**src/rtl/irrigation_sequencer_pkg.sv**
```systemverilog
// Shared encodings for the irrigation sequencer and the display decoder.
//   state_t : FSM state codes shown on the display
//   irr_t   : irrigation type codes from the irrigation-type decoder
//   outs_t  : registered valve/flag bundle, plus its decode from a state
package irrigation_sequencer_pkg;

  typedef enum logic [2:0] {
    ST_IDLE    = 3'b000,
    ST_ASP     = 3'b001,
    ST_DRIP    = 3'b010,
    ST_MIX_ASP = 3'b011,
    ST_FILL    = 3'b100,
    ST_ERR     = 3'b101
  } state_t;

  typedef enum logic [1:0] {
    IRR_NONE = 2'b00,
    IRR_ASP  = 2'b01,
    IRR_DRIP = 2'b10,
    IRR_MIX  = 2'b11
  } irr_t;

  typedef struct packed {
    logic asp;
    logic drip;
    logic fill;
    logic err;
  } outs_t;

  // Moore decode: each state drives at most one output, so the valves are
  // mutually exclusive by construction.
  function automatic outs_t state_outs(input state_t s);
    outs_t o;
    o = '0;
    case (s)
      ST_ASP, ST_MIX_ASP: o.asp  = 1'b1;
      ST_DRIP:            o.drip = 1'b1;
      ST_FILL:            o.fill = 1'b1;
      ST_ERR:             o.err  = 1'b1;
      default:            o      = '0;
    endcase
    return o;
  endfunction

endpackage

```
**src/rtl/irrigation_sequencer_timer.sv**
```systemverilog
// irr_sec_timer: prescaler + seconds counter for the timed aspersion phase.
//   clk, rst_n : clock, async active-low reset
//   clr        : synchronous clear of both counters (wins over en)
//   en         : count enable
//   sec_tick   : prescaler is on its terminal count this cycle (and en)
//   done       : sec_tick on the last second (ASP_TIME-1)
module irr_sec_timer #(
  parameter int TICKS_PER_SEC = 50_000_000,
  parameter int ASP_TIME      = 22,
  parameter int SEC_W         = 5
) (
  input  logic clk,
  input  logic rst_n,
  input  logic clr,
  input  logic en,
  output logic sec_tick,
  output logic done
);

  localparam int PW = (TICKS_PER_SEC > 1) ? $clog2(TICKS_PER_SEC) : 1;

  logic [PW-1:0]    presc;
  logic [SEC_W-1:0] secs;

  assign sec_tick = en && (presc == PW'(TICKS_PER_SEC - 1));
  assign done     = sec_tick && (secs == SEC_W'(ASP_TIME - 1));

  always_ff @(posedge clk or negedge rst_n) begin
    if (!rst_n) begin
      presc <= '0;
      secs  <= '0;
    end else if (clr) begin
      presc <= '0;
      secs  <= '0;
    end else if (en) begin
      if (sec_tick) begin
        presc <= '0;
        // seconds wrap with the phase end so they never exceed ASP_TIME-1
        secs  <= done ? '0 : secs + 1'b1;
      end else begin
        presc <= presc + 1'b1;
      end
    end
  end

endmodule

```
**src/rtl/irrigation_sequencer.sv**
```systemverilog
// irrigation_sequencer: valve sequencing FSM with reservoir interlocks.
//   clk, rst_n     : clock, async active-low reset
//   init           : system enable (0 forces IDLE, except from ERR/FILL)
//   irr_type       : requested irrigation type
//   h_min, h_max   : reservoir level sensors
//   valve_asp/drip/fill, error : registered Moore outputs
//   state          : current FSM state code
module irrigation_sequencer
  import irrigation_sequencer_pkg::*;
#(
  parameter int TICKS_PER_SEC = 50_000_000,
  parameter int ASP_TIME      = 22,
  parameter int SEC_W         = 5
) (
  input  logic       clk,
  input  logic       rst_n,
  input  logic       init,
  input  logic [1:0] irr_type,
  input  logic       h_min,
  input  logic       h_max,
  output logic       valve_asp,
  output logic       valve_drip,
  output logic       valve_fill,
  output logic       error,
  output logic [2:0] state
);

  state_t state_q, state_d;
  outs_t  outs_q;
  irr_t   typ;
  logic   tmr_clr, tmr_en, sec_tick, tmr_done;

  assign typ = irr_t'(irr_type);

  // Clear on the entry edge so MIX_ASP sees exactly ASP_TIME*TICKS_PER_SEC clks.
  assign tmr_clr = (state_d == ST_MIX_ASP) && (state_q != ST_MIX_ASP);
  assign tmr_en  = (state_q == ST_MIX_ASP);

  irr_sec_timer #(
    .TICKS_PER_SEC(TICKS_PER_SEC),
    .ASP_TIME     (ASP_TIME),
    .SEC_W        (SEC_W)
  ) u_timer (
    .clk     (clk),
    .rst_n   (rst_n),
    .clr     (tmr_clr),
    .en      (tmr_en),
    .sec_tick(sec_tick),
    .done    (tmr_done)
  );

  always_ff @(posedge clk or negedge rst_n) begin
    if (!rst_n) begin
      state_q <= ST_IDLE;
      outs_q  <= '0;
    end else begin
      state_q <= state_d;
      outs_q  <= state_outs(state_d);
    end
  end

  always_comb begin
    state_d = state_q;
    if (h_max && !h_min) begin
      state_d = ST_ERR;
    end else if (state_q == ST_ERR) begin
      // Sensors are consistent here; leaving also needs the operator to drop init.
      state_d = init ? ST_ERR : ST_IDLE;
    end else if (!h_min) begin
      state_d = ST_FILL;
    end else if (state_q == ST_FILL) begin
      // Fill ignores init and runs until the reservoir is full.
      state_d = h_max ? ST_IDLE : ST_FILL;
    end else if (!init) begin
      state_d = ST_IDLE;
    end else begin
      case (state_q)
        ST_IDLE: begin
          case (typ)
            IRR_ASP:  state_d = ST_ASP;
            IRR_DRIP: state_d = ST_DRIP;
            IRR_MIX:  state_d = ST_MIX_ASP;
            default:  state_d = ST_IDLE;
          endcase
        end
        ST_ASP:     state_d = (typ == IRR_ASP) ? ST_ASP : ST_IDLE;
        // MIX continues here after its aspersion phase.
        ST_DRIP:    state_d = (typ == IRR_DRIP || typ == IRR_MIX) ? ST_DRIP : ST_IDLE;
        ST_MIX_ASP: begin
          if (typ != IRR_MIX)          state_d = ST_IDLE;
          else if (sec_tick && tmr_done) state_d = ST_DRIP;
          else                         state_d = ST_MIX_ASP;
        end
        default:    state_d = ST_IDLE;
      endcase
    end
  end

  assign state      = state_q;
  assign valve_asp  = outs_q.asp;
  assign valve_drip = outs_q.drip;
  assign valve_fill = outs_q.fill;
  assign error      = outs_q.err;

endmodule

```
**config.mk**
```make
export PLATFORM = asap7
export DESIGN_NAME = irrigation_sequencer
export DESIGN_NICKNAME = d
export VERILOG_FILES = /design/src/rtl/irrigation_sequencer_pkg.sv /design/src/rtl/irrigation_sequencer_timer.sv /design/src/rtl/irrigation_sequencer.sv
export SDC_FILE = /design/constraint.sdc
export NUM_CORES = 1
export LEC_CHECK = 0
export ABC_AREA = 1
export BUFFER_PORTS_ARGS = -buffer_cell BUFx4_ASAP7_75t_R
export CAP_MARGIN = 20
export CORE_MARGIN = 1.2
export CORE_UTILIZATION = 45
export CORNER = TC
export CTS_CLUSTER_SIZE = 12
export DETAILED_ROUTE_END_ITERATION = 12
export PLACE_DENSITY = 0.71
export RECOVER_POWER = 25
export SETUP_SLACK_MARGIN = 2.0
export SLEW_MARGIN = 20
export SYNTH_ARGS = -nofsm -noshare
export SYNTH_HDL_FRONTEND = slang
export SYNTH_SLANG_ARGS = --single-unit
export TNS_END_PERCENT = 100
```
**constraint.sdc**
```tcl
# times in ps, capacitances in fF
create_clock -name clk -period 403 [get_ports clk]
set_input_delay 80.6 -clock clk [delete_from_list [all_inputs] [get_ports clk]]
set_output_delay 80.6 -clock clk [all_outputs]
set_load 5 [all_outputs]
```
==> Word level (Yosys, flattened, before mapping) <==
Cells that the tools add are included.
{ "op_classes": {"n_eq_ne": 17, "n_addsub": 2, "n_mux": 24, "n_reduce_logical": 12} }
{ "op_table": {"columns": ["cell", "count"], "rows": [
  ["2-to-1 mux 26 bit", 3],
  ["adder 26 x 1 -> 26 bit (second input constant)", 1],
  ["equality test 26 bit (second input constant)", 1],
  ["2-to-1 mux 3 bit", 7],
  ["2-to-1 mux 5 bit", 4],
  ["equality test 3 x 2 -> 1 bit (second input constant)", 4],
  ["equality test 3 bit (second input constant)", 4],
  ["one-hot mux 3 bit (4 select lines)", 1],
  ["equality test 3 x 1 -> 1 bit (second input constant)", 2],
  ["2-to-1 mux 1 bit", 6],
  ["one-hot mux 2 bit (3 select lines)", 1],
  ["adder 5 x 1 -> 5 bit (second input constant)", 1],
  ["equality test 5 bit (second input constant)", 1],
  ["logical AND 1 bit", 5],
  ["equality test 2 bit (second input constant)", 2],
  ["2-to-1 mux 2 bit", 2],
  ["nonzero test 2 bit", 2],
  ["zero test 3 bit", 1],
  ["!= test 3 x 2 -> 1 bit (second input constant)", 1],
  ["equality test 2 x 1 -> 1 bit (second input constant)", 1],
  ["!= test 2 bit (second input constant)", 1],
  ["AND reduction 2 bit", 1],
  ["OR reduction 2 bit", 1],
  ["zero test 1 bit", 1],
  ["logical OR 1 bit", 1]
]} }
{ "word_totals": {"regBits": 38, "out_inout_bits": 7} }

==> Depth between registers and ports, before layout <==
Gate-level depths: netlist of the first run.
{ "logic_depth": {"ltp_word": 16, "mapped_depth": 11, "mapped_depth_nobuf": 10} }

==> By module <==
From an unflattened synthesis of the first run, not the netlist that was laid out.
{ "hier_totals": {"hier_cells": 335, "area_unflattened_um2": 42.092} }
{ "modules_own_cells": {"columns": ["mod", "n_inst", "area_per_inst_um2", "cells_each", "seq_area_each_um2"], "rows": [
  ["irr_sec_timer", 1, 35.138, 281, 11.751],
  ["irrigation_sequencer", 1, 6.955, 54, 2.654]
]} }

==> Worst setup path after synthesis of the first run <==
Ideal clock, no wire load.
{ "synth_path": {"path_type": "reg-to-reg", "start": "register u_timer.presc[0]", "end": "register u_timer.presc[20]", "n_path_buf": 1, "setup_ps": 22.4, "slack_ps": 87.7, "t_arrival_ps": 292.9, "required_ps": 380.6, "stages_incl_launch_ff": 11, "path_cell_list": "DFFASRHQNx1 -> NOR2x1 -> NAND2x2 -> NOR2x2 -> AND2x2 -> NAND2x1 -> NOR3x1 -> BUFx2 -> AOI21x1 -> NAND3x1 -> NAND2x1"} }
{ "synth_between": {"elab_chain_len": 15} }
{ "synth_rtl": {"columns": ["item", "line_no", "text"], "rows": [
  ["start: declaration", "irrigation_sequencer_timer.sv:22", "logic [PW-1:0] presc;"],
  ["start signal: assignment", "irrigation_sequencer_timer.sv:41", "presc <= presc + 1'b1;"],
  ["equality test 26 bit", "irrigation_sequencer_timer.sv:25", "assign sec_tick = en && (presc == PW'(TICKS_PER_SEC - 1));"],
  ["logical AND 1 bit", "irrigation_sequencer_timer.sv:25", null],
  ["logical AND 1 bit", "irrigation_sequencer_timer.sv:26", "assign done = sec_tick && (secs == SEC_W'(ASP_TIME - 1));"],
  ["logical AND 1 bit", "irrigation_sequencer.sv:91", "else if (sec_tick && tmr_done) state_d = ST_DRIP;"],
  ["2-to-1 mux 1 bit", "irrigation_sequencer.sv:91", null],
  ["2-to-1 mux 2 bit", "irrigation_sequencer.sv:90", "if (typ != IRR_MIX) state_d = ST_IDLE;"],
  ["one-hot mux 3 bit (4 select lines)", "irrigation_sequencer.sv:77", "case (state_q)"],
  ["2-to-1 mux 3 bit", "irrigation_sequencer.sv:74", "end else if (!init) begin"],
  ["2-to-1 mux 3 bit", "irrigation_sequencer.sv:71", "end else if (state_q == ST_FILL) begin"],
  ["2-to-1 mux 3 bit", "irrigation_sequencer.sv:69", "end else if (!h_min) begin"],
  ["2-to-1 mux 3 bit", "irrigation_sequencer.sv:66", "end else if (state_q == ST_ERR) begin"],
  ["2-to-1 mux 3 bit", "irrigation_sequencer.sv:64", "if (h_max && !h_min) begin"],
  ["equality test 3 x 2 -> 1 bit", "irrigation_sequencer.sv:36", "assign tmr_clr = (state_d == ST_MIX_ASP) && (state_q != ST_MIX_ASP);"],
  ["logical AND 1 bit", "irrigation_sequencer.sv:36", null],
  ["2-to-1 mux 26 bit / nonzero test 2 bit (equally long branches)", null, null]
]} }
Several ways; a longest one is shown, not always the timed one. The select of a mux whose other input is x is not followed.
A chain may end at the register's enable or synchronous reset.

==> Worst setup path after layout of the first run <==
{ "layout_path": {"start": "register state_q[0] (netlist: state[0])", "end": "register u_timer.presc[13]"} }
{ "layout_between": {"elab_chain_len": 15} }
{ "layout_rtl": {"columns": ["item", "line_no", "text"], "rows": [
  ["start: declaration", "irrigation_sequencer.sv:28", "state_t state_q, state_d;"],
  ["start signal: assignment", "irrigation_sequencer.sv:57", "state_q <= state_d;"],
  ["equality test 3 x 2 -> 1 bit", "irrigation_sequencer.sv:37, irrigation_sequencer.sv:77", null],
  ["logical AND 1 bit", "irrigation_sequencer_timer.sv:25", null],
  ["logical AND 1 bit", "irrigation_sequencer_timer.sv:26", null],
  ["logical AND 1 bit", "irrigation_sequencer.sv:91", null],
  ["2-to-1 mux 1 bit", "irrigation_sequencer.sv:91", null],
  ["2-to-1 mux 2 bit", "irrigation_sequencer.sv:90", null],
  ["one-hot mux 3 bit (4 select lines)", "irrigation_sequencer.sv:77", null],
  ["2-to-1 mux 3 bit", "irrigation_sequencer.sv:74", null],
  ["2-to-1 mux 3 bit", "irrigation_sequencer.sv:71", null],
  ["2-to-1 mux 3 bit", "irrigation_sequencer.sv:69", null],
  ["2-to-1 mux 3 bit", "irrigation_sequencer.sv:66", null],
  ["2-to-1 mux 3 bit", "irrigation_sequencer.sv:64", null],
  ["equality test 3 x 2 -> 1 bit", "irrigation_sequencer.sv:36", null],
  ["logical AND 1 bit", "irrigation_sequencer.sv:36", null],
  ["2-to-1 mux 26 bit / nonzero test 2 bit (equally long branches)", null, null]
]} }
Several ways; a longest one is shown, not always the timed one. The select of a mux whose other input is x is not followed.

==> results.md, run 1 <==
* Final hold vios at 0
* Sequential share of power at between 40% and 50%
* DRT Pass-1 Iters at 3
* Cell Count, Final, Fillers Out at ~430
* Arrival time worst endpoint at about 400 ps
* # rows at 34
* Cells after DPL at approximately 430
* Initial Util at between 40 and 50%
* Main area contributors after synthesis: DFFASRHQNx1 35%, NAND3x1 14%, NAND2x1 8.5%, NOR2x1 7.2%, INVx1 5.1%
* Max-slew headroom at between 40% and 50%
* WP depth at 7
* CP max FO at 27
* Final wirelength at ~660 µm
* Leakage at between 30 and 40 nW
* PD cells at between 5000 and 6000 mW/mm²
* RSZ-0062 raised after global routing: false
* Worst min path class: in -> async
* Startpoint Class: register
* Chip height at approximately 12 µm
* Grt ovf at 0
* DRC viols at 0
* Combinational share of power at around a quarter
* Core Util, Final at between 50% and 60%
* Delay-heaviest family, CP: simple AND/OR/NAND/NOR gates
* Cell chain of the critical path: NOR2x1 > NAND2x1 > BUFx3 > NOR3x1 > AOI21x1 > NAND3x1 > NAND2x1
* DR vias at ~2600
* CP Class: reg -> reg
* Final RePlAce weighted congestion at 0.537
* CP peak stage delay at approximately 92 ps
* Status: complete, no violations
* Tcrit/Tclk final at between 90% and 100%
* Distinct cells, synth at 28
* TritonCTS clock tree: done
* Setup crit end kind: register
* Vias/cell at ~6.0
* TritonCTS buffer count at 5
* Worst R2R Path Depth at 7
* Wirelength per Cell at between 1.5 and 2 µm
* Fillers at about 490
* Crit path top cell by count: NAND2x1
* Commonest non-fill, non-tap cell in the layout: INVx1
* Switching part of the total power at between 30% and 40%
* Setup Skew at ~6.7 ps
* Maximum VDD drop at 1740 µV
* Switching power at between 80 and 90 µW
* Cell count after synthesis at about 320
* Pint at approximately 150 µW
* Port Buffers at 13
* Cell Area, Synth at slightly above 40 µm²
* Detail Route Antenna Nets at 0
* Least-Margin Pin Slew at between 150 and 200 ps
* Die ar. at about 140 µm²
* Seq cells post-synth at 38
* Root buffer cell: BUFx2
* Max Cap Viol at 0
* Antenna diodes at 0
* Largest area contributor in the netlist: DFFASRHQNx1
* Most frequent cells in the layout: 48 x INVx1, 40 x NAND2x1, 38 x DFFASRHQNx1, 38 x TIEHIx1, 35 x NAND3x1
* Share of layout cells above drive strength 1 at between 10% and 20%
* # Post-CTS Setup Buffers at 0
* Post_cts resized at 0
* Setup TNS at 0 ps
* Reg2reg setup slack at ~36 ps
* CTS Hold Buffers Added at 0
* Clock-pin slew on the worst setup and hold paths at between 40 and 50 ps
* Area share of the largest cell type after synthesis at about a third
* Clk pwr share at 30.5%
* DPL Wire Length at around 470 µm
* Area grow syn2layout at 12.3%
* GRT Total Usage at roughly 6%
* Multi-input gate area in the final layout at approximately 23 µm²
* Final #Nets at between 300 and 400
* Max clock buf depth at 2
* Final number of setup-violating endpoints at 0
* Reg area at about 14 µm²
* Max-slew violation total from the final report at 0
* Fmax achieved at 2.72 GHz
* CP bufs+invs at 1
* DR iter-0 viols at 50
* Worst-Skew Late Latency at about 55 ps
* # H-tree levels at 2
* Register area share after synthesis at 35.1%
* Min cycle time layout at 367 ps
* Number of global-route vias before repair at between 2000 and 2500
* Largest net degree at the start of global routing at 39
* Mean Syn Cell Area at approximately 0.13 µm²
* Required @ worst endpoint at between 400 and 500 ps
* Die width at 11.9 µm
* Synth Warn # at 1
* CP max stage cell: NOR3x1
* Top Ports at 14
* Core Area at between 80 and 90 µm²
* First-pass GRT wire length at ~1100 µm
* Clock Sinks at 38
-- worst paths after layout --
| check | startpoint | end |
|---|---|---|
| max reg2reg | state[0]$_DFF_PN0_ | u_timer.presc[13]$_DFFE_PN0P_ |
| max in group asynchronous | rst_n | u_timer.presc[3]$_DFFE_PN0P_ |
| min in group clk | h_min | state[2]$_DFF_PN0_ |
| min | rst_n | valve_fill$_DFF_PN0_ |
| min reg2reg | u_timer.presc[6]$_DFFE_PN0P_ | u_timer.presc[6]$_DFFE_PN0P_ |
| max | state[0]$_DFF_PN0_ | u_timer.presc[13]$_DFFE_PN0P_ |
-- synth_stat cells (all sizes together) --
master and count:
OAI21 13, AOI21 16, AO21 8, NAND2 42
DFFASRHQN 38, AND4 5, BUF 12, OR4 2
OA21 4, XOR2 5, AND2 18, OA22 1
INV 49, NOR3 3, NAND3 35, TIEHI 1
NOR2 35, OR3 9, XNOR2 1, AND3 12
OR2 6, AO32 1
-- metrics by stage --
step / hold WS, ps / setup WS (ps) / total power, mW / cell area, µm²
CTS: 35.5 / 35.1 / 0.243 / 46.1
finish: 52.1 / 35.6 / 0.241 / 46.1
global route: 48.8 / 16.8 / 0.251 / 46.1
floorplan: 57.0 / 87.7 / 0.160 / 42.6
global placement: 60.3 / 43.0 / 0.169 / 45.3
detailed placement: 61.0 / 38.1 / 0.171 / 45.3
-- state kept, by name (all words and copies together) (netlist names) --
register and cells:
valve_fill 1, u_timer.secs 5, error 1, valve_asp 1, u_timer.presc 26, state 3, valve_drip 1
-- cells by family (layout without fill, tap and decap cells) --
| logic type | Yosys count | count (layout) | share of synthesized area, % |
|---|---|---|---|
| buf+inv | 61 | 74 | 7.82 |
| other cells | 1 | 38 | 0.107 |
| flops | 38 | 38 | 35.1 |
| simple gates | 167 | 167 | 43.0 |
| xor+xnor | 6 | 6 | 2.35 |
| compound gates | 43 | 43 | 11.6 |
-- metal layers --
| layer | share of wire, % | routed length, µm | track usage, % | vias up |
|---|---|---|---|---|
| M1 | - | - | - | 1064 |
| M2 | 41 | 266 | 13.1 | 1472 |
| M3 | 52 | 339 | 13.1 | 80 |
| M4 | 6.1 | 40 | 1.57 | 8 |
| M5 | 1.2 | 8 | 1.33 | 0 |
| M6 | 0 | 0 | 0 | 0 |
| M7 | 0 | 0 | 0 | - |
-- power groups by stage --
stage                     Sequential, mW  Clock (mW)  Combinational [mW]
after floorplan                    0.109           0              0.0512
after global placement             0.113           0              0.0569
after detailed placement           0.113           0              0.0577
after CTS                          0.110      0.0752              0.0577
after global routing               0.111      0.0783              0.0611
final                              0.110      0.0734              0.0573
-- final cells by class --
cell class / instances / area share, %
multi-input combinational: 216 / 50.7
sequential: 38 / 31.3
inverter: 49 / 4.68
tap: 68 / 4.30
tie: 38 / 3.61
timing repair buffer: 17 / 3.58
clock buffer: 7 / 1.68
clock inverter: 1 / 0.158
No activity file was read; power rests on OpenSTA's default activity.
==> run 2: changes to the inputs <==
- BUFFER_PORTS_ARGS: -buffer_cell BUFx4_ASAP7_75t_R -> default
- DONT_BUFFER_PORTS: default -> 1
- PLACE_DENSITY: 0.71 -> 0.69
==> run 2 against run 1 <==
  * Register-to-register slack lost 2 ps
  * Hold slack worse by 20 ps
  * Global-route usage is essentially flat
  * Clock skew is 2.0 ps lower
  * Flip-flop and latch count unchanged
  * Final area fell by 2.5%
  * Routed wire length up 0.31%
  * Clock power hardly changed
  * Sequential power is essentially flat
  * Core utilization is 1.3 points lower
  * Final cell count down 2.8%
  * Sequential share of layout area grew 0.81 points
  * Largest cell class unchanged
==> results.md, run 2 (synthesis gave the netlist of run 1 again) <==
* Arrival time worst endpoint at 406 ps (+2 ps)
* Crit path launch: state[2]$_DFF_PN0_
* Antenna diodes at 0 (unchanged)
* Chip height at 11.9 µm (unchanged)
* Min cycle time layout at 370 ps (+2.40 ps)
* Final #Nets at 360 (-3.2%)
* Total power at 237 µW (-1.8%)
* Status: complete, no violations
* Worst R2R Path Depth at 6 (-1)
* Multi-input gate area in the final layout at 23.4 µm² (unchanged)
* Setup Skew at 4.77 ps (-1.98 ps)
* RR Startpoint: state[2]$_DFF_PN0_
* DR vias at 2605 (-0.72%)
* Wirelength per Cell at 1.56 µm (+3.2%)
* CP peak stage delay at 93 ps (about the same)
* Wl on M2 at 276 µm (+3.8%)
* Initial Util at 47.0% (unchanged)
* Final RePlAce weighted congestion at 0.544 (+1.2%)
* DR iter-0 viols at 55 (+10%)
* Max clock buf depth at 2 (unchanged)
* Crit path to: u_timer.presc[20]$_DFFE_PN0P_
* Setup crit end kind: register
* Clock Sinks at 38 (unchanged)
* Clock-pin slew on the worst setup and hold paths at 38 ps (-2 ps)
* Detail Route Antenna Nets at 0 (unchanged)
* CP max stage cell: NOR3x1
* Fmax achieved at 2.70 GHz (-0.65%)
* Grt ovf at 0 (unchanged)
* DRC viols at 0 (unchanged)
* Cell chain of the critical path: NAND2x1 > BUFx3 > NOR3x1 > AOI21x1 > NAND3x1 > NAND2x1
* Fillers at 457 (-6.0%)
* Maximum VDD drop at 1580 µV (-9.2%)
* # Post-CTS Setup Buffers at 0 (unchanged)
* DRT Pass-1 Iters at 4 (+1)
* Max-slew violation total from the final report at 0 (unchanged)
* Port Buffers at 0 (-13)
* Setup Slack @ Placement at 40.2 ps (+2.15 ps)
* Die width at 11.9 µm (unchanged)
* Most flop-heavy register: u_timer.presc
* CP Class: reg -> reg
* Root buffer cell: BUFx2
* Final hold vios at 0 (unchanged)
* # H-tree levels at 2 (unchanged)
* RSZ-0062 raised after global routing: false
* Final number of setup-violating endpoints at 0 (unchanged)
* Least-Margin Pin Slew at 166 ps (-8.54 ps)
* Reg area at 14.4 µm² (unchanged)
* Max Cap Viol at 0 (unchanged)
* CP max FO at 27 (unchanged)
* Startpoint Class: register
* Core Area at 87.2 µm² (unchanged)
* Worst min path class: in -> reg
* Post_cts resized at 0 (unchanged)
* PD cells at 5270 mW/mm² (+0.79%)
* Worst-Skew Late Latency at 54 ps (about the same)
* Tcrit/Tclk final at 91.8% (+0.60 points)
* First-pass GRT wire length at 1110 µm (unchanged)
* Reg2reg setup slack at 33 ps (-2 ps)
* Fin worst setup slack at 33.2 ps (-2.40 ps)
* Largest net degree at the start of global routing at 39 (unchanged)
* Share of layout cells above drive strength 1 at 14.7% (-2.8 points)
* Max-slew headroom at 48.0% (+2.7 points)
* Setup TNS at 0 ps (unchanged)
* Leakage at 31.6 nW (-4.8%)
* M4 wire len at 52 µm (+30%)
* Required @ worst endpoint at 440 ps (about the same)
* Max reg flops at 26 (unchanged)
* GRT Total Usage at 6.01% (-0.012 points)
* TritonCTS buffer count at 5 (unchanged)
* Area grow syn2layout at 9.45%
* Final wirelength at 657 µm (+0.31%)
* Top Ports at 14 (unchanged)
* Reg2reg end: u_timer.presc[20]$_DFFE_PN0P_
* Number of global-route vias before repair at 2453 (-1.2%)
* Commonest non-fill, non-tap cell in the layout: INVx1
* M3 WL at 322 µm (-5.0%)
* Die ar. at 143 µm² (unchanged)
* WHS at 31.6 ps (-20.5 ps)
* # rows at 34 (unchanged)
* TritonCTS clock tree: done
* Vias/cell at 6.17 (+2.1%)
* Most frequent cells in the layout: 48 x INVx1, 40 x NAND2x1, 38 x DFFASRHQNx1, 38 x TIEHIx1, 35 x NAND3x1
* Crit path top cell by count: NAND2x1
* CTS Hold Buffers Added at 1 (+1)
* DPL Wire Length at 466 µm (-1.8%)
[run 2: cell types whose count changed in the layout (fill, tap and decap cells not counted), sizes merged]
cell  previous run  this run
BUF             24        12
[run 2: metrics by stage]
stage          std cells  instance area [µm²]  util (%)
2_1_floorplan        353                 42.6         -
3_3_place_gp         413                 44.0      50.4
3_5_place_dp         413                 44.0      50.4
4_1_cts              422                 44.9      51.5
5_1_grt              422                 44.9      51.5
6_report             422                 44.9      51.5
[run 2: power breakdown]
part / switching [mW] / internal [mW]
registers: 0.0161 / 0.0940
logic: 0.0330 / 0.0198
clock network: 0.0393 / 0.0344
total: 0.0885 / 0.148
[run 2: cell type report]
cell class,instances,area share [%]
Multi-Input combinational cell,216,52.0
Sequential cell,38,32.1
Inverter,49,4.81
Tap cell,68,4.42
Tie cell,38,3.70
Clock buffer,7,1.72
Timing Repair Buffer,5,1.07
Clock inverter,1,0.162
[run 2: worst max-delay path: cells and delay by family, from the launching register on]
family	cells	cell delay [ps]
flip-flops	1	83
buffers and inverters	1	63
AO/OA/AOI/OAI	1	35
AND/OR/NAND/NOR	4	161
[run 2: metal layers]
layer  track usage (%)  vias up  share of wire (%)
M6                   0        0                  0
M7                   0        -                  0
M5                1.06        2               0.91
M4                1.72        7                7.9
M2                14.1     1456                 42
M1                   -     1040                  -
M3                12.3      100                 49
[run 2: worst min path at each step]
stage,from,endpoint,slack [ps],depth (start not counted)
5_1_grt,h_min,state[2]$_DFF_PN0_,30,2
6_report,h_min,state[2]$_DFF_PN0_,32,2
3_3_place_gp,u_timer.presc[9]$_DFFE_PN0P_,u_timer.presc[9]$_DFFE_PN0P_,60,1
3_5_place_dp,rst_n,valve_fill$_DFF_PN0_,60,0
4_1_cts,h_min,state[2]$_DFF_PN0_,31,2
2_1_floorplan,u_timer.presc[9]$_DFFE_PN0P_,u_timer.presc[9]$_DFFE_PN0P_,57,1
